[config.mk]
export PLATFORM = ihp-sg13g2
export DESIGN_NAME = text_console_ctrl_flat
export DESIGN_NICKNAME = d
export VERILOG_FILES = /design/src/rtl/text_console_if.sv /design/src/rtl/text_console_ctrl.sv /design/src/flat_wrapper.sv
export SDC_FILE = /design/constraint.sdc
export NUM_CORES = 1
export LEC_CHECK = 0
export BUFFER_PORTS_ARGS = -buffer_cell sg13g2_buf_4
export CORE_ASPECT_RATIO = 0.5
export CORE_MARGIN = 25
export CORE_UTILIZATION = 50
export DETAILED_ROUTE_END_ITERATION = 12
export PLACE_DENSITY = 0.76
export SLEW_MARGIN = 20
export SYNTH_ARGS = -nofsm -noshare
export SYNTH_HDL_FRONTEND = slang
export SYNTH_SLANG_ARGS = --single-unit
[constraint.sdc]
create_clock -name clk -period 2.2 [get_ports clk]
set_clock_uncertainty 0.2 [all_clocks]
set_input_delay 0.22 -clock clk [delete_from_list [all_inputs] [get_ports clk]]
set_output_delay 0.22 -clock clk [all_outputs]
set_load 0.02 [all_outputs]
[src/rtl/text_console_if.sv]
// Command and framebuffer bundle for text_console_ctrl.
// Command side: cmd_valid/cmd_ready handshake with a 2-bit opcode and 16-bit payload.
// Framebuffer side: registered single-port write (fb_we, fb_waddr, fb_wdata).
// Status side: cursor position and busy flag.
// The modport named master is the command issuer / framebuffer consumer.
// The modport named slave is the console controller.
interface text_console_if;
    logic        cmd_valid;
    logic        cmd_ready;
    logic [1:0]  cmd_op;
    logic [15:0] cmd_data;
    logic        fb_we;
    logic [11:0] fb_waddr;
    logic [15:0] fb_wdata;
    logic [6:0]  cur_col;
    logic [4:0]  cur_row;
    logic        busy;

    modport master (
        output cmd_valid, cmd_op, cmd_data,
        input  cmd_ready, fb_we, fb_waddr, fb_wdata, cur_col, cur_row, busy
    );

    modport slave (
        input  cmd_valid, cmd_op, cmd_data,
        output cmd_ready, fb_we, fb_waddr, fb_wdata, cur_col, cur_row, busy
    );
endinterface

[src/rtl/text_console_ctrl.sv]
// Text console controller: turns PUTC / SETATTR / SETCUR / CLEAR commands
// into framebuffer cell writes of {attribute, ascii}.
// Ports:
//   clk  - single clock, rising edge
//   rst  - synchronous active-high reset
//   bus  - text_console_if.slave: command handshake, framebuffer write port,
//          cursor position and busy status
// A row advance (newline or wrap past the last column) blanks the new row;
// CLEAR blanks the whole screen. Both run one cell per cycle with cmd_ready low.
module text_console_ctrl #(
    parameter int         COLS       = 80,
    parameter int         ROWS       = 30,
    parameter logic [7:0] BLANK_CHAR = 8'h20
) (
    input logic           clk,
    input logic           rst,
    text_console_if.slave bus
);
    localparam int          CELLS      = COLS * ROWS;
    localparam logic [1:0]  OP_PUTC    = 2'b00;
    localparam logic [1:0]  OP_SETATTR = 2'b01;
    localparam logic [1:0]  OP_SETCUR  = 2'b10;
    localparam logic [6:0]  LAST_COL   = 7'(COLS - 1);
    localparam logic [4:0]  LAST_ROW   = 5'(ROWS - 1);
    localparam logic [11:0] LAST_CELL  = 12'(CELLS - 1);
    localparam logic [11:0] ROW_SPAN   = 12'(COLS - 1);

    typedef enum logic [1:0] {
        IDLE   = 2'd0,
        ROWCLR = 2'd1,
        SCRCLR = 2'd2
    } state_t;

    state_t      state;
    state_t      state_nxt;

    logic [6:0]  col;
    logic [4:0]  row;
    logic [7:0]  attr;
    logic        fb_we;
    logic [11:0] fb_waddr;
    logic [15:0] fb_wdata;
    logic [11:0] clr_addr;
    logic [11:0] clr_last;
    logic        clr_done;

    logic        accept;
    logic [7:0]  ascii;
    logic        is_lf;
    logic        is_cr;
    logic        row_adv;
    logic [4:0]  row_inc;
    logic [11:0] row_inc_base;

    function automatic logic [11:0] cell_addr(input logic [4:0] r, input logic [6:0] c);
        return 12'(r) * 12'(COLS) + 12'(c);
    endfunction

    assign bus.cmd_ready = (state == IDLE) && !rst;
    assign bus.busy      = (state != IDLE);
    assign bus.fb_we     = fb_we;
    assign bus.fb_waddr  = fb_waddr;
    assign bus.fb_wdata  = fb_wdata;
    assign bus.cur_col   = col;
    assign bus.cur_row   = row;

    assign accept = bus.cmd_valid && bus.cmd_ready;
    assign ascii  = bus.cmd_data[7:0];
    assign is_lf  = (ascii == 8'h0A);
    assign is_cr  = (ascii == 8'h0D);

    // A PUTC moves to the next row on newline, or when a printable character
    // lands in the last column.
    assign row_adv      = accept && (bus.cmd_op == OP_PUTC) &&
                          (is_lf || (!is_cr && (col == LAST_COL)));
    assign row_inc      = (row == LAST_ROW) ? 5'd0 : row + 5'd1;
    assign row_inc_base = cell_addr(row_inc, 7'd0);

    always_ff @(posedge clk) begin
        if (rst) begin
            state <= IDLE;
        end else begin
            state <= state_nxt;
        end
    end

    always_comb begin
        state_nxt = state;
        case (state)
            IDLE: begin
                if (row_adv) begin
                    state_nxt = ROWCLR;
                end else if (accept && (bus.cmd_op == 2'b11)) begin
                    state_nxt = SCRCLR;
                end
            end
            ROWCLR, SCRCLR: begin
                // clr_done is set by the edge that issued the final write, so
                // the busy window covers that write's output cycle.
                if (clr_done) begin
                    state_nxt = IDLE;
                end
            end
            default: state_nxt = IDLE;
        endcase
    end

    always_ff @(posedge clk) begin
        if (rst) begin
            fb_we    <= 1'b0;
            fb_waddr <= 12'd0;
            fb_wdata <= 16'd0;
            col      <= 7'd0;
            row      <= 5'd0;
            attr     <= 8'h07;
            clr_done <= 1'b1;
        end else begin
            fb_we <= 1'b0;
            if (state == IDLE) begin
                if (accept) begin
                    case (bus.cmd_op)
                        OP_PUTC: begin
                            if (is_lf || is_cr) begin
                                col <= 7'd0;
                            end else begin
                                fb_we    <= 1'b1;
                                fb_waddr <= cell_addr(row, col);
                                fb_wdata <= {attr, ascii};
                                col      <= (col == LAST_COL) ? 7'd0 : col + 7'd1;
                            end
                            if (row_adv) begin
                                row      <= row_inc;
                                clr_addr <= row_inc_base;
                                clr_last <= row_inc_base + ROW_SPAN;
                                clr_done <= 1'b0;
                            end
                        end
                        OP_SETATTR: begin
                            attr <= bus.cmd_data[15:8];
                        end
                        OP_SETCUR: begin
                            col <= (bus.cmd_data[6:0]  > LAST_COL) ? LAST_COL : bus.cmd_data[6:0];
                            row <= (bus.cmd_data[12:8] > LAST_ROW) ? LAST_ROW : bus.cmd_data[12:8];
                        end
                        default: begin
                            // CLEAR: cell 0 is written on the accepting edge, the
                            // remaining cells follow from the counter.
                            col      <= 7'd0;
                            row      <= 5'd0;
                            fb_we    <= 1'b1;
                            fb_waddr <= 12'd0;
                            fb_wdata <= {attr, BLANK_CHAR};
                            clr_addr <= 12'd1;
                            clr_last <= LAST_CELL;
                            clr_done <= (LAST_CELL == 12'd0);
                        end
                    endcase
                end
            end else if (!clr_done) begin
                fb_we    <= 1'b1;
                fb_waddr <= clr_addr;
                fb_wdata <= {attr, BLANK_CHAR};
                // Counter holds at the last cell instead of wrapping.
                if (clr_addr == clr_last) begin
                    clr_done <= 1'b1;
                end else begin
                    clr_addr <= clr_addr + 12'd1;
                end
            end
        end
    end
endmodule

[src/flat_wrapper.sv]
// flat-port wrapper written by rule: the top's interface ports become plain ports
module text_console_ctrl_flat 
#(
    parameter int         COLS       = 80,
    parameter int         ROWS       = 30,
    parameter logic [7:0] BLANK_CHAR = 8'h20
)
  (clk, rst, bus_cmd_valid, bus_cmd_op, bus_cmd_data, bus_cmd_ready, bus_fb_we, bus_fb_waddr, bus_fb_wdata, bus_cur_col, bus_cur_row, bus_busy);
  text_console_if bus_i ();
  input logic clk;
  input logic rst;
  input wire logic [$bits(bus_i.cmd_valid)-1:0] bus_cmd_valid;
  input wire logic [$bits(bus_i.cmd_op)-1:0] bus_cmd_op;
  input wire logic [$bits(bus_i.cmd_data)-1:0] bus_cmd_data;
  output wire logic [$bits(bus_i.cmd_ready)-1:0] bus_cmd_ready;
  output wire logic [$bits(bus_i.fb_we)-1:0] bus_fb_we;
  output wire logic [$bits(bus_i.fb_waddr)-1:0] bus_fb_waddr;
  output wire logic [$bits(bus_i.fb_wdata)-1:0] bus_fb_wdata;
  output wire logic [$bits(bus_i.cur_col)-1:0] bus_cur_col;
  output wire logic [$bits(bus_i.cur_row)-1:0] bus_cur_row;
  output wire logic [$bits(bus_i.busy)-1:0] bus_busy;
  assign bus_i.cmd_valid = bus_cmd_valid;
  assign bus_i.cmd_op = bus_cmd_op;
  assign bus_i.cmd_data = bus_cmd_data;
  assign bus_cmd_ready = bus_i.cmd_ready;
  assign bus_fb_we = bus_i.fb_we;
  assign bus_fb_waddr = bus_i.fb_waddr;
  assign bus_fb_wdata = bus_i.fb_wdata;
  assign bus_cur_col = bus_i.cur_col;
  assign bus_cur_row = bus_i.cur_row;
  assign bus_busy = bus_i.busy;
  text_console_ctrl #(.COLS(COLS), .ROWS(ROWS), .BLANK_CHAR(BLANK_CHAR)) u_core (.clk(clk), .rst(rst), .bus(bus_i));
endmodule
[ihp-sg13g2_excerpts/config.mk]
# From ihp-sg13g2/config.mk (excerpt)
# The design's config.mk overrides what is set with ?=.
export DONT_USE_CELLS += \
sg13g2_lgcp_1 \
sg13g2_sighold \
sg13g2_slgcp_1 \
sg13g2_dfrbp_2
export MIN_ROUTING_LAYER    ?= Metal2
export MAX_ROUTING_LAYER    ?= Metal5
[ihp-sg13g2_excerpts/tech.lef]
# From ihp-sg13g2/lef/sg13g2_tech.lef (excerpt)
LAYER Metal1
  TYPE ROUTING ;
  DIRECTION HORIZONTAL ;
  PITCH 0.42 ;
  WIDTH 0.16 ;
END Metal1
LAYER Metal2
  TYPE ROUTING ;
  DIRECTION VERTICAL ;
  PITCH 0.48 ;
  WIDTH 0.20 ;
END Metal2
LAYER Metal3
  TYPE ROUTING ;
  DIRECTION HORIZONTAL ;
  PITCH 0.42 ;
  WIDTH 0.20 ;
END Metal3
LAYER Metal4
  TYPE ROUTING ;
  DIRECTION VERTICAL ;
  PITCH 0.48 ;
  WIDTH 0.20 ;
END Metal4
LAYER Metal5
  TYPE ROUTING ;
  DIRECTION HORIZONTAL ;
  PITCH 0.42 ;
  WIDTH 0.20 ;
END Metal5
# From ihp-sg13g2/lef/sg13g2_stdcell.lef (excerpt)
SITE CoreSite
  CLASS CORE ;
  SIZE 0.48 BY 3.78 ;
END CoreSite
[ihp-sg13g2_excerpts/setRC.tcl]
# From ihp-sg13g2/setRC.tcl (excerpt)
# Resistance in kohm and capacitance in pF, per um of wire. Final timing uses extracted values instead.
set_layer_rc -layer Metal2 -resistance 2.53519E-03 -capacitance 1.69121E-04
set_layer_rc -layer Metal3 -resistance 1.54329E-03 -capacitance 1.82832E-04
set_layer_rc -layer Metal4 -resistance 6.31424E-04 -capacitance 1.66454E-04
set_layer_rc -layer Metal5 -resistance 6.84051E-04 -capacitance 8.57431E-05
set_wire_rc -signal -resistance 2.07259E-03 -capacitance 1.73072E-04
set_wire_rc -clock -resistance 2.48603E-03 -capacitance 1.44812E-04
[ihp-sg13g2_excerpts/cells.lib]
/* An excerpt, not the whole library; the values are those that the flow read. Cells: for some kinds
   of gate, the type with the most total area after synthesis of the first run. It also covers part
   of the worst setup path after synthesis of the first run. Some of that path's arcs have their
   delay table, with only the index points near the path's slews and loads. Where several tables fit
   an arc's edges, the slowest sets its delay; tables that set no delay on this path are left out.
   Further tables are examples, with their first few index points only. Other cells, attributes and
   tables are omitted. */
/* ihp-sg13g2/lib/sg13g2_stdcell_typ_1p20V_25C.lib */
library (sg13g2_stdcell_typ_1p20V_25C) {
  delay_model : table_lookup;
  capacitive_load_unit (1,pf);
  leakage_power_unit : "1pW";
  time_unit : "1ns";
  voltage_unit : "1V";
  nom_temperature : 25;
  nom_voltage : 1.2;
  operating_conditions (sg13g2_stdcell_typ_1p20V_25C) {
    process : 1;
    temperature : 25;
    voltage : 1.2;
  }
  power_lut_template (POWER_7x7ds1) {
    variable_1 : input_transition_time;
    variable_2 : total_output_net_capacitance;
  }
  lu_table_template (TIMING_DELAY_7x7ds1) {
    variable_1 : input_net_transition;
    variable_2 : total_output_net_capacitance;
  }
  power_lut_template (passive_POWER_7x1ds1) {
    variable_1 : input_transition_time;
  }
  cell (sg13g2_a21o_1) {
    area : 12.7008;
    pin (X) {
      direction : "output";
      function : "((A1*A2)+B1)";
      max_capacitance : 0.3;
      timing () {
        related_pin : "B1";
        timing_sense : positive_unate;
        timing_type : combinational;
        when : "(A1 * !A2)";
        cell_fall (TIMING_DELAY_7x7ds1) {
          index_1 ("0.0186, 0.0966");
          index_2 ("0.001, 0.0234");
          values ( \
            "0.0901402, 0.154753", \
            "0.12255, 0.187535" \
          );
        }
      }
    }
    pin (A1) {
      direction : "input";
      capacitance : 0.00271758;
    }
    pin (A2) {
      direction : "input";
      capacitance : 0.00280734;
    }
    pin (B1) {
      direction : "input";
      capacitance : 0.00263163;
    }
  }
  cell (sg13g2_a21oi_1) {
    area : 9.072;
    cell_leakage_power : 114.477;
    pin (Y) {
      direction : "output";
      function : "!((A1*A2)+B1)";
      max_capacitance : 0.3;
    }
    pin (A1) {
      direction : "input";
      capacitance : 0.00301392;
    }
    pin (A2) {
      direction : "input";
      capacitance : 0.00304949;
    }
    pin (B1) {
      direction : "input";
      capacitance : 0.00287829;
    }
  }
  cell (sg13g2_and3_1) {
    area : 12.7008;
    pin (X) {
      direction : "output";
      function : "(A*B*C)";
      max_capacitance : 0.3;
      timing () {
        related_pin : "C";
        timing_sense : positive_unate;
        timing_type : combinational;
        cell_rise (TIMING_DELAY_7x7ds1) {
          index_1 ("0.0186, 0.0966");
          index_2 ("0.001, 0.0234");
          values ( \
            "0.102966, 0.178324", \
            "0.132, 0.208011" \
          );
        }
      }
    }
    pin (A) {
      direction : "input";
      capacitance : 0.00253572;
    }
    pin (B) {
      direction : "input";
      capacitance : 0.00251441;
    }
    pin (C) {
      direction : "input";
      capacitance : 0.00252248;
    }
  }
  cell (sg13g2_buf_4) {
    area : 14.5152;
    pin (X) {
      direction : "output";
      function : "A";
      max_capacitance : 1.2;
      timing () {
        related_pin : "A";
        timing_sense : positive_unate;
        timing_type : combinational;
        cell_rise (TIMING_DELAY_7x7ds1) {
          index_1 ("0.0186, 0.0966, 0.174, 0.3294");
          index_2 ("0.001, 0.0936, 0.156");
          values ( \
            "0.0708627, 0.146472, 0.190494", \
            "0.112562, 0.189354, 0.233147", \
            "0.142069, 0.221334, 0.264958", \
            "0.186016, 0.270647, 0.313167" \
          );
        }
      }
    }
    pin (A) {
      direction : "input";
      capacitance : 0.00370215;
    }
  }
  cell (sg13g2_dfrbpq_1) {
    area : 48.9888;
    cell_leakage_power : 510.516;
    pin (Q) {
      direction : "output";
      function : "IQ";
      max_capacitance : 0.3;
      timing () {
        related_pin : "CLK";
        timing_sense : non_unate;
        timing_type : rising_edge;
        cell_rise (TIMING_DELAY_7x7ds1) {
          index_1 ("0.0186, 0.0966");
          index_2 ("0.0234, 0.039");
          values ( \
            "0.221556, 0.264872", \
            "0.259702, 0.303134" \
          );
        }
      }
    }
    pin (CLK) {
      direction : "input";
      capacitance : 0.00276968;
      internal_power () {
        rise_power (passive_POWER_7x1ds1) {
          index_1 ("0.0186, 0.0966, 0.174");
          values ( \
            "0.0110468, 0.0106605, 0.0106869" \
          );
        }
      }
    }
    pin (D) {
      direction : "input";
      capacitance : 0.00141962;
    }
    pin (RESET_B) {
      direction : "input";
      capacitance : 0.00508666;
    }
    ff (IQ,IQN) {
      clear : "RESET_B'";
      clocked_on : "CLK";
      next_state : "D";
    }
  }
  cell (sg13g2_nand2_1) {
    area : 7.2576;
    cell_leakage_power : 81.2456;
    pin (Y) {
      direction : "output";
      function : "!(A*B)";
      max_capacitance : 0.3;
    }
    pin (A) {
      direction : "input";
      capacitance : 0.00288593;
    }
    pin (B) {
      direction : "input";
      capacitance : 0.00297812;
    }
  }
  cell (sg13g2_o21ai_1) {
    area : 9.072;
    cell_leakage_power : 126.64;
    pin (Y) {
      direction : "output";
      function : "!((A1+A2)*B1)";
      max_capacitance : 0.3;
      timing () {
        related_pin : "A1";
        timing_sense : negative_unate;
        timing_type : combinational;
        cell_fall (TIMING_DELAY_7x7ds1) {
          index_1 ("0.0186, 0.0966");
          index_2 ("0.001, 0.0234, 0.039");
          values ( \
            "0.0463427, 0.141384, 0.206096", \
            "0.0732122, 0.176555, 0.241735" \
          );
        }
      }
      internal_power () {
        related_pin : "B1";
        rise_power (POWER_7x7ds1) {
          index_1 ("0.0186, 0.0966");
          index_2 ("0.001, 0.0234, 0.039");
          values ( \
            "0.00172614, 0.00224959, 0.00224182", \
            "0.00156982, 0.00200902, 0.00204874" \
          );
        }
      }
    }
    pin (A1) {
      direction : "input";
      capacitance : 0.00337155;
    }
    pin (A2) {
      direction : "input";
      capacitance : 0.0033406;
    }
    pin (B1) {
      direction : "input";
      capacitance : 0.00320963;
    }
  }
}
== Word level (Yosys, flattened, before mapping) ==
Index checks and enable logic that the tools add are counted.

* Add/sub/neg operators: 5
* Reductions and logical operators: 23
* Mux-type cells: 41
* Magnitude comparators: 2
* $mul: 2
* Bitwise logic cells: 3
* Eq/ne operators: 19

{| class="wikitable"
|+ Operators with widths
! operator !! number
|-
| 2-to-1 mux 12 bit || 10
|-
| case mux 12 bit (2 select lines) || 3
|-
| 2-to-1 mux 16 bit || 4
|-
| case mux 16 bit (2 select lines) || 1
|-
| 2-to-1 mux 7 bit || 3
|-
| case mux 7 bit (3 select lines) || 1
|-
| == test 8 x 4 -> 1 bit (second input constant) || 2
|-
| multiplier 5 x 3 -> 8 bit (second input constant) || 2
|-
| 2-to-1 mux 5 bit || 3
|-
| case mux 5 bit (3 select lines) || 1
|-
| adder 12 x 1 -> 12 bit (second input constant) || 1
|-
| adder 12 x 7 -> 12 bit || 1
|-
| adder 12 x 7 -> 12 bit (second input constant) || 1
|-
| == test 12 bit || 1
|-
| 2-to-1 mux 1 bit || 9
|-
| AND reduction 3 bit || 3
|-
| inequality test 2 x 1 -> 1 bit (second input constant) || 4
|-
| AND reduction 4 bit || 2
|-
| adder 7 x 1 -> 7 bit (second input constant) || 1
|-
| == test 7 bit (second input constant) || 1
|-
| greater-than comparator 7 bit (second input constant) || 1
|-
| == test 2 bit (second input constant) || 3
|-
| logical AND 1 bit || 6
|-
| 2-to-1 mux 2 bit || 3
|-
| other kinds (18) || 28
|}

* Register bits: 76
* Output and inout port bits: 43
* Logic and storage cells: 105

== Logic depth before layout (Yosys ltp) ==
Gate-level depths: netlist of the first run.

* Depth in word-level cells: 9
* Mapped depth: 11
* Depth with buffers taken out: 8

== Least setup slack after synthesis of the first run ==
No wires, ideal clock.

* Path type: flip-flop to flip-flop
* From: register u_core.col[0] (netlist: u_core.bus.cur_col[0])
* To: register u_core.clr_addr[11]
* Period minus slack after synthesis: 1.655 ns
* Path slack: 0.545 ns
* Stages on the path, launching flop included: 11
* Data arrival time: 1.336 ns
* Required time: 1.881 ns
* Cell sequence: dfrbpq_1 buf_4 and4_1 buf_4 and3_1 o21ai_1 a21oi_2 o21ai_1 buf_4 a21o_1 a21o_1

* Word-level cells in the longest chain between the ends: 6

{| class="wikitable"
|+ Ends and longest elaborated chain
! item !! RTL line !! text
|-
| start: declaration || text_console_ctrl.sv:37 || <nowiki>logic [6:0] col;</nowiki>
|-
| start signal: assignment || text_console_ctrl.sv:129 || <nowiki>col <= (col == LAST_COL) ? 7'd0 : col + 7'd1;</nowiki>
|-
| start signal: assignment || text_console_ctrl.sv:142 || <nowiki>col <= (bus.cmd_data[6:0] > LAST_COL) ? LAST_COL : bus.cmd_data[6:0];</nowiki>
|-
| == test 7 bit || text_console_ctrl.sv:75 || <nowiki>(is_lf || (!is_cr && (col == LAST_COL)));</nowiki>
|-
| logical AND 1 bit || text_console_ctrl.sv:75 ||
|-
| logical OR 1 bit || text_console_ctrl.sv:75 ||
|-
| logical AND 1 bit || text_console_ctrl.sv:74 || <nowiki>assign row_adv = accept && (bus.cmd_op == OP_PUTC) &&</nowiki>
|-
| inequality test 3 x 2 -> 1 bit (no line) || n/a ||
|-
| AND reduction 6 bit (no line) || n/a ||
|-
| end signal: assignment || text_console_ctrl.sv:133 || <nowiki>clr_addr <= row_inc_base;</nowiki>
|-
| end signal: assignment || text_console_ctrl.sv:167 || <nowiki>clr_addr <= clr_addr + 12'd1;</nowiki>
|-
| end: declaration || text_console_ctrl.sv:43 || <nowiki>logic [11:0] clr_addr;</nowiki>
|}

Every way passes these cells.
A chain may end at the register's enable or synchronous reset.

== Worst setup path after layout of the first run ==
* From: input bus_cmd_data[5]
* To: register u_core.row[1] (netlist: u_core.bus.cur_row[1])

* Word-level cells in the longest chain between the ends: 7
* Elaborated cells between the ends (all ways): 8
* Those cells by class: 3 x eq/ne; 5 x reduce/logical

{| class="wikitable"
|+ Ends and longest elaborated chain
! item !! RTL line !! text
|-
| start: declaration || flat_wrapper.sv:14 || <nowiki>input wire logic [$bits(bus_i.cmd_data)-1:0] bus_cmd_data;</nowiki>
|-
| == test 8 x 4 -> 1 bit || text_console_ctrl.sv:70 || <nowiki>assign is_cr = (ascii == 8'h0D);</nowiki>
|-
| logical NOT 1 bit || text_console_ctrl.sv:75 ||
|-
| logical AND 1 bit || text_console_ctrl.sv:75 ||
|-
| logical OR 1 bit (*) || text_console_ctrl.sv:75 ||
|-
| logical AND 1 bit (*) || text_console_ctrl.sv:74 ||
|-
| inequality test 2 x 1 -> 1 bit (no line) (*) || n/a ||
|-
| AND reduction 4 bit (no line) (*) || n/a ||
|-
| end signal: assignment || text_console_ctrl.sv:132 || <nowiki>row <= row_inc;</nowiki>
|-
| end signal: assignment || text_console_ctrl.sv:143 || <nowiki>row <= (bus.cmd_data[12:8] > LAST_ROW) ? LAST_ROW : bus.cmd_data[12:8];</nowiki>
|-
| end: declaration || text_console_ctrl.sv:38 || <nowiki>logic [4:0] row;</nowiki>
|}

Every way passes the cells marked *; elsewhere a longest branch is shown, timed or not.

== Use of the excerpt's cells after synthesis of the first run ==
{| class="wikitable"
|+ Instances and area
! cell !! number !! area (um^2)
|-
| dfrbpq_1 || 72 || 3527.2
|-
| o21ai_1 || 65 || 589.7
|-
| a21oi_1 || 53 || 480.8
|-
| nand2_1 || 66 || 479.0
|-
| buf_4 || 7 || 101.6
|-
| a21o_1 || 6 || 76.2
|-
| and3_1 || 4 || 50.8
|-
| types not in the excerpt (28) || 321 || 3090.7
|-
| all cells || 594 || 8396.0
|}

== Cell delays on the worst setup path before layout of the first run ==
No wires, ideal clock.

* Path type: flip-flop to flip-flop
* Launch clock arrival: 0.0000 ns

{| class="wikitable"
|+ Arc by arc
! cell !! arc !! transitions !! input slew (ns) !! load (pF) !! cell delay (ns) !! arrival at the output (ns)
|-
| dfrbpq_1 || CLK to Q || rise to rise || 0.0000 || 0.0239 || 0.2137 || 0.2137
|-
| buf_4 || A to X || rise to rise || 0.1050 || 0.0212 || 0.1326 || 0.3463
|-
| and4_1 || A to X || rise to rise || 0.0416 || 0.0039 || 0.1332 || 0.4796
|-
| buf_4 || A to X || rise to rise || 0.0438 || 0.0138 || 0.0949 || 0.5744
|-
| and3_1 || C to X || rise to rise || 0.0323 || 0.0068 || 0.1275 || 0.7019
|-
| o21ai_1 || A1 to Y || rise to fall || 0.0493 || 0.0148 || 0.1175 || 0.8194
|-
| a21oi_2 || A2 to Y || fall to rise || 0.1058 || 0.0061 || 0.0963 || 0.9157
|-
| o21ai_1 || A2 to Y || rise to fall || 0.0586 || 0.0097 || 0.0900 || 1.0058
|-
| buf_4 || A to X || fall to fall || 0.0944 || 0.0316 || 0.1203 || 1.1261
|-
| a21o_1 || B1 to X || fall to fall || 0.0407 || 0.0028 || 0.1044 || 1.2305
|-
| a21o_1 || A2 to X || fall to fall || 0.0272 || 0.0014 || 0.1052 || 1.3358
|}

* Data arrival time: 1.3358 ns
* Required time: 1.8811 ns
* Path slack: 0.5453 ns

==> flow_summary.toml, run 1 <==
[outcome]
outcome = "finished with violations"
violations = "negative hold slack, max-fanout violations"

[setup_path]
path_max_fanout = 8
cp.required_ps = 2180
reg2reg_slack_ps = 350
reg2reg_from = "u_core.clr_addr[1]"
start_kind = "primary input"
critical_path_class = "primary input to register"
arrival_ps = 1940
reg2reg_depth = 8
cp-end-kind = "register"
r2r-end = "u_core.clr_addr[2]"

[route]
dr.first_iter.drc_count = 387
routedWlPerCell_um = 25.4
drt-vias-per-instance = 6.06
firstDrtPassIters = 4
wl_mm = 19.8
vias = 4720
antenna_left = 0
drcViolationCount = 0

[power_and_ir_drop]
power_switching_mw = 0.680
leakage_nw = 386
power_frac_seq_pct = 49.7
powerDensity_nw_per_um2 = 341
power_mw = 3.71
switching_share_pct = 18.3
p_int_mw = 3.03
pwr-share-clk_pct = 42.6
irDropWorstVdd_uv = 7270
combPwrFrac_pct = 7.7

[floorplan]
die_y_um = 142
rows = 23
tapCellCount = 0
design.die.area_um2 = 33000
io_pins = 64
die_w_um = 233
initial_core_util_pct = 53.0
coreArea_um2 = 15900

[sta]
relSlewSlack_pct = 84.8
fin_crit_sh_pct = 88.9
finalSetupTns_ps = 0
drv_fanout = 1
setup_slack_ps = 244
slew_violations = 0
hold_viol_final = 1
fmax_mhz = 511
setup_viol = 0
whs_ps = -1.24
grt_setup_unrepaired = "no"
worstMarginPinSlew_ps = 381
finalCriticalPeriod_ps = 1960

[yosys]
synthSimpleGateAreaFrac_pct = 25.8
synth_top_cell_area_share_pct = 42.0
ys.flop_type = "dfrbpq_1"
synthMuxAreaShare_pct = 1.08
yosysMostFrequentCell = "dfrbpq_1"
synth_seq_cells = 72
synth_compound_area_share_pct = 20.3
synth_common_cells = "dfrbpq_1 (72), nand2_1 (66), o21ai_1 (65)"
synthesis.area_um2 = 8400
synth.area.top_cells = "dfrbpq_1 (42%), o21ai_1 (7.0%), a21oi_1 (5.7%), nand2_1 (5.7%), nor2_1 (5.5%)"
synthCells = 594
synthDistinctLibCells = 35
synth_comb_area_leader = "simple AND/OR/NAND/NOR gates"
avgSynthCellArea_um2 = 14.1
synth_xor_area_share_pct = 3.11
synth_warnings = 1
yosys.area.top_type = "dfrbpq_1"
seq_area_frac_synth_pct = 42.0

[clock_tree]
cts_resized = 0
root_buffer = "buf_8"
tritoncts = "built"
clkSlewWorstSetupHoldPaths_ps = 30
numCtsBuffers = 17
cts_sinks = 72
cts_buffer_depth = 2
htree_levels = 4
clkLatencyLatePin_ps = 300

[place]
dp_cells = 736
portBuffers = 63
dp_slack_ps = 248
place.gp.congestion = 0.511
dpl.hpwl_mm = 15.4

[grt]
grt_util_metal4_pct = 0.0271
grt_use_metal3_pct = 13.3
antenna_found_initial = 0
grt_usage_pct = 8.15
grt-busiest-layer = "Metal2"
use_metal2_pct = 19.9
grt_max_degree = 17
grt_pass1_vias = 4778
grt_overflow = 0
grt_pass1_wl_mm = 31.2

[finish]
nets = 794
drive_gt1_share_pct = 12.3
area_delta_synth_final_pct = 29.4
layout.cells.non_filler = 779
num-fill-cells = 769
antenna_cells = 0

[run]
drv_cap = 0

[worst_hold_path]
hp-class = "primary input to register"
min_to = "u_core.attr[0]"
hold_start = "bus_cmd_data[8]"
whs_path_depth = 3
[state kept, by name, summed over array words and instances, names as in the netlist]
register and count:
u_core.bus.fb_waddr 12, u_core.bus.fb_we 1, u_core.bus.fb_wdata 16, u_core.clr_last 8
u_core.bus.cur_col 7, u_core.attr 8, u_core.clr_addr 12, u_core.clr_done 1
u_core.state 2, u_core.bus.cur_row 5
[kinds of logic after synthesis]
family	after synthesis
buf+inv	79
mux	5
simple gates	250
xor+xnor	18
flops	72
other cells	1
compound gates	169
[stage by stage]
stage / hold WS [ps] / util, % / instance area (um2)
final: -1.24 / 68.5 / 10900
after CTS: 10.5 / 68.4 / 10800
after global routing: -4.41 / 68.5 / 10900
after detailed placement: 79.4 / 61.8 / 9810
after global placement: 75.3 / 61.8 / 9810
after floorplan: 48.8 / - / 8910
[metal layers]
metal   wire length, um  part of all wire (%)
Metal5              208                   1.1
Metal4              682                   3.4
Metal3             9130                    46
Metal2             9760                    49
[worst max-delay path: stages]
cell           delay, ps
dlygate4sd3_1        380
buf_4                 90
nor4_2               160
nand2_1              120
o21ai_1              220
nand2_1              130
o21ai_1              340
mux2_1               240
nor2_1                50
[layout by cell type (no fill, tap or decap), types with 6 or more instances in the layout]
cell type	synthesis	routed
dfrbpq_1	72	72
buf_16	0	16
xor2_1	7	7
a21oi_1	53	53
buf_2	13	7
nand2b_1	8	8
or2_1	7	7
nor2_1	64	64
dlygate4sd3_1	0	15
o21ai_1	65	65
a21o_1	6	6
nand3_1	21	21
a22oi_1	27	27
and2_1	13	13
nor2b_1	9	9
inv_1	22	30
buf_4	7	63
a221oi_1	17	17
nor3_1	30	30
xnor2_1	11	11
tiehi	1	72
buf_1	35	60
nand2_1	66	66
[cell type report]
| type | count | area [um2] | area share, % |
|---|---|---|---|
| inverters | 22 | 120 | 1.10 |
| flip-flops and latches | 72 | 3530 | 32.5 |
| repair buffers | 146 | 1680 | 15.5 |
| tie cells | 72 | 523 | 4.81 |
| clock inverters | 8 | 43.5 | 0.401 |
| multi-input cells | 442 | 4220 | 38.9 |
| clock buffers | 17 | 749 | 6.90 |
[power by group through the flow]
stage / combinational [mW] / sequential (mW) / clock (mW)
floorplan: 0.165 / 1.85 / 0
global placement: 0.261 / 1.86 / 0
detailed placement: 0.264 / 1.86 / 0
CTS: 0.283 / 1.84 / 1.59
global route: 0.317 / 1.85 / 1.66
finish: 0.287 / 1.84 / 1.58
[timing repair]
item | 4_1_cts | 5_1_grt
endpoints found under the hold margin | 19 | 0
hold buffers | 15 | 0
endpoints found under the setup margin | 0 | 1
setup buffers | 0 | 3
[worst max path at each step]
stage	slack (ps)	to	from
floorplan	550	u_core.clr_addr[11]	u_core.bus.cur_col[0]
global placement	320	u_core.clr_addr[11]	bus_cmd_data[4]
detailed placement	250	u_core.clr_addr[2]	bus_cmd_data[4]
CTS	160	u_core.clr_addr[2]	bus_cmd_data[5]
global route	120	u_core.bus.cur_row[1]	bus_cmd_data[5]
finish	240	u_core.bus.cur_row[1]	bus_cmd_data[5]
Power figures use the tool's default switching activity.
==> run 2, diff against run 1 <==
- CORE_UTILIZATION: 50 -> 59
- PLACE_DENSITY: 0.76 -> 0.87
==> flow_summary.toml, run 2 (synthesized netlist as in run 1, its figures left out) <==
[floorplan]
design.die.area_um2 = 29400
die_w_um = 219
tapCellCount = 0
initial_core_util_pct = 63.0
coreArea_um2 = 13300
die_y_um = 134
rows = 21
io_pins = 64

[route]
dr_wl_metal3_mm = 9.03
drt-vias-per-instance = 6.38
firstDrtPassIters = 5
top_layer = "Metal5"
routedWlPerCell_um = 26.4
dr.first_iter.drc_count = 506
metal4WireLength_mm = 1.13
drcViolationCount = 0
wl_mm = 20.5
metal2_length_mm = 10.3
vias = 4953
antenna_left = 0

[finish]
drive_gt1_share_pct = 12.0
area_delta_synth_final_pct = 29.3
largest_reg_flops = 16
layout.cells.non_filler = 776
final_util_pct = 81.4
nets = 791
antenna_cells = 0
final_cell_mix = "dfrbpq_1 (72), tiehi (72), nand2_1 (66)"
largest_register = "u_core.bus.fb_wdata"
reg_top3 = "u_core.bus.fb_wdata: 16 flops, u_core.bus.fb_waddr: 12 flops, u_core.clr_addr: 12 flops"

[power_and_ir_drop]
powerDensity_nw_per_um2 = 341
irDropWorstVdd_uv = 5690
leakage_nw = 244

[sta]
fin_crit_sh_pct = 92.7
relSlewSlack_pct = 82.5
worstMarginPinSlew_ps = 439
grt_setup_unrepaired = "no"
drv_fanout = 1
hold_viol_final = 0
setup_viol = 0
fmax_mhz = 490
slew_violations = 0
finalSetupTns_ps = 0
finalCriticalPeriod_ps = 2040

[setup_path]
cp.required_ps = 2170
start_kind = "primary input"
cp-end-kind = "register"
critical_path_class = "primary input to register"
path_max_fanout = 8
arrival_ps = 2010

[clock_tree]
cts_resized = 0
htree_levels = 4
tritoncts = "built"
clkLatencyLatePin_ps = 300
postCtsHoldBufs = 16
clkSlewWorstSetupHoldPaths_ps = 30
root_buffer = "buf_8"
cts_buffer_depth = 2
numCtsBuffers = 17
postCtsSetupRepairBufs = 0
cts_sinks = 72

[grt]
grt_overflow = 0
antenna_found_initial = 0
grt_pass1_vias = 4797
grt_pass1_wl_mm = 32.2
grt_usage_pct = 9.51
grt_max_degree = 17

[run]
drv_cap = 0

[place]
place.gp.congestion = 0.527
dp_cells = 734
portBuffers = 63
dpl.hpwl_mm = 14.8

[outcome]
violations = "max-fanout violations"
outcome = "finished with violations"

[worst_hold_path]
hp-class = "primary input to register"
run 2: cell types whose count changed in the layout (fill, tap and decap cells not counted):
cell / before / now
buf_1: 60 / 58
dlygate4sd3_1: 15 / 17
buf_2: 7 / 3
buf_8: 2 / 1
buf_4: 63 / 65
run 2: worst max-delay path, stage by stage:
cell and delay [ps]:
dlygate4sd3_1 370, buf_4 90, nor4_2 180, nand2_1 130, or3_1 180, a22oi_1 270, buf_2 220, buf_4 150
nand2_1 90, a21oi_1 100
run 2: final timing paths:
check                                     start                 endpoint  slack, ps  depth (start not counted)
worst min register to register  u_core.state[0]          u_core.state[1]         90                          1
worst max register to register  u_core.state[0]  u_core.bus.fb_waddr[10]        210                          6
worst max-delay path            bus_cmd_data[4]  u_core.bus.fb_wdata[13]        160                         10
worst min-delay path            bus_cmd_data[9]           u_core.attr[1]         10                          4
run 2: per-layer routing:
layer   global-route usage, %  up-vias
Metal2                   23.9     2301
Metal3                   14.9      231
Metal4                  0.414       15
Metal1                      -     2406
Metal5                      0        -
run 2: through the flow:
step	worst slack, ps	area [um2]	total power, mW	hold slack (ps)
2_1_floorplan	545	8910	2.02	48.8
3_3_place_gp	404	9780	2.11	72.0
3_5_place_dp	342	9780	2.12	78.0
4_1_cts	265	10800	3.70	7.63
5_1_grt	101	10900	3.81	6.75
6_report	160	10900	3.70	13.8
run 2: final cells by class:
cell class | instances | area, um2
inverters | 22 | 120
clock buffers | 17 | 749
multi-input cells | 442 | 4220
repair buffers | 143 | 1670
flip-flops and latches | 72 | 3530
clock inverters | 8 | 43.5
tie cells | 72 | 523
fillers | 508 | 2480
run 2: report_power, final:
part | total [mW] | switching [mW] | internal, mW
sequential | 1.84 | 0.0304 | 1.81
combinational | 0.295 | 0.174 | 0.121
clock | 1.57 | 0.468 | 1.10
==> run 3, diff against run 2 <==
- CORE_UTILIZATION: 59 -> 25
- PLACE_DENSITY: 0.87 -> 0.46
==> flow_summary.toml, run 3 (synthesized netlist as in run 1, its figures left out) <==
[floorplan]
initial_core_util_pct = 26.0
coreArea_um2 = 32300
die_y_um = 180
design.die.area_um2 = 55500
tapCellCount = 0
io_pins = 64
rows = 33
die_w_um = 309

[power_and_ir_drop]
leakage_nw = 1390
irDropWorstVdd_uv = 6360
power_mw = 3.72
powerDensity_nw_per_um2 = 342

[place]
dpl.hpwl_mm = 17.3
place_area_um2 = 9790
place.gp.congestion = 0.448
dp_slack_ps = 196
portBuffers = 63

[setup_path]
crit_path_end = "u_core.clr_addr[11]"
cp.required_ps = 2180
reg2reg_from = "u_core.state[0]"
path_max_fanout = 8
arrival_ps = 1960
reg2reg_slack_ps = 330
crit_slowest_cell = "dlygate4sd3_1"
reg2reg_depth = 9
crit_top_cell = "o21ai_1"
start_kind = "primary input"
crit_chain = "dlygate4sd3_1 > buf_4 > nor4_2 > nand2_1 > o21ai_1 > a21oi_2 > o21ai_1 > buf_2 > a21oi_1 > a21o_1"
r2r-end = "u_core.clr_addr[8]"
critical_path_class = "primary input to register"
critPathMaxStageDelay_ps = 370
startpoint = "bus_cmd_data[4]"
cp-end-kind = "register"

[route]
vias = 4546
metal2_length_mm = 11.7
routedWlPerCell_um = 27.7
drt-vias-per-instance = 5.83
drcViolationCount = 0
dr.first_iter.drc_count = 275
wl_mm = 21.6
top_layer = "Metal4"
dr_wl_metal3_mm = 9.70
metal4WireLength_um = 214
antenna_left = 0
firstDrtPassIters = 4

[clock_tree]
clkSlewWorstSetupHoldPaths_ps = 30
root_buffer = "buf_8"
tritoncts = "built"
numCtsBuffers = 17
htree_levels = 4
cts_sinks = 72
clkLatencyLatePin_ps = 290
cts_resized = 0
cts_buffer_depth = 2

[sta]
drv_fanout = 1
worstMarginPinSlew_ps = 324
slew_violations = 0
relSlewSlack_pct = 87.1
fin_crit_sh_pct = 90.0
hold_viol_final = 0
finalSetupTns_ps = 0
finalCriticalPeriod_ps = 1980
grt_setup_unrepaired = "no"
setup_slack_ps = 219
setup_viol = 0
fmax_mhz = 505

[finish]
drive_gt1_share_pct = 12.6
largest_reg_flops = 16
reg_top3 = "u_core.bus.fb_wdata: 16 flops, u_core.bus.fb_waddr: 12 flops, u_core.clr_addr: 12 flops"
antenna_cells = 0
area_delta_synth_final_pct = 29.6
final_cell_mix = "dfrbpq_1 (72), tiehi (72), nand2_1 (66)"
seqCellArea_um2 = 3530
multi_input_area_um2 = 4220
final_util_pct = 33.7
largest_register = "u_core.bus.fb_wdata"
nets = 795
fin_area_um2 = 10900
num-fill-cells = 2170

[worst_hold_path]
hp-class = "primary input to register"

[run]
drv_cap = 0

[outcome]
violations = "max-fanout violations"
outcome = "finished with violations"

[grt]
grt_usage_pct = 5.25
grt_overflow = 0
grt_pass1_vias = 4882
antenna_found_initial = 0
grt_max_degree = 17
grt_pass1_wl_mm = 33.4
==> run 3: cell count changes in the layout (fill, tap and decap cells not counted), sizes merged <==
cell / change
dlygate4sd3: -1
buf: +5
==> run 3: per-stage QoR <==
| step | hold slack, ps | instances |
|---|---|---|
| global route | 2.11 | 780 |
| finish | 7.38 | 780 |
| CTS | 2.44 | 775 |
| detailed placement | 66.4 | 734 |
| floorplan | 48.8 | 665 |
| global placement | 60.6 | 734 |
==> run 3: worst min path at each step <==
stage	from	end	slack (ps)	cells after the start
2_1_floorplan	u_core.state[0]	u_core.state[1]	50	1
5_1_grt	bus_cmd_data[8]	u_core.attr[0]	2	3
6_report	bus_cmd_data[8]	u_core.attr[0]	7	3
3_5_place_dp	u_core.state[0]	u_core.state[1]	70	1
4_1_cts	bus_cmd_data[8]	u_core.attr[0]	2	3
3_3_place_gp	u_core.state[0]	u_core.state[1]	60	1
==> run 3: timing repair <==
action | 4_1_cts | 5_1_grt
endpoints found under the setup margin | 0 | 1
setup buffers | 0 | 5
hold endpoints to repair | 21 | 0
hold buffers | 16 | 0
==> run 3: per-layer routing <==
metal	up-vias	GRT usage, %
Metal5	-	0
Metal4	0	0
Metal1	2416	-
Metal3	55	8.77
Metal2	2075	12.6
==> run 3: where the power goes <==
part,total (mW),switching [mW],internal (mW)
Sequential,1.85,0.0346,1.81
Clock,1.58,0.485,1.10
Combinational,0.291,0.168,0.123
Total,3.72,0.687,3.03
==> run 3: final cells by class <==
cell class	instances	share of cell area, %
repair buffers	147	15.6
clock buffers	17	6.88
multi-input cells	442	38.8
flip-flops and latches	72	32.4
clock inverters	8	0.400
inverters	22	1.10
tie cells	72	4.80
==> run 3: critical path: cells and delay by family <==
family / cells / cell delay [ps]
AOI/OAI and AO/OA: 5 / 790
buffers and inverters: 3 / 660
and+or+nand+nor: 2 / 280
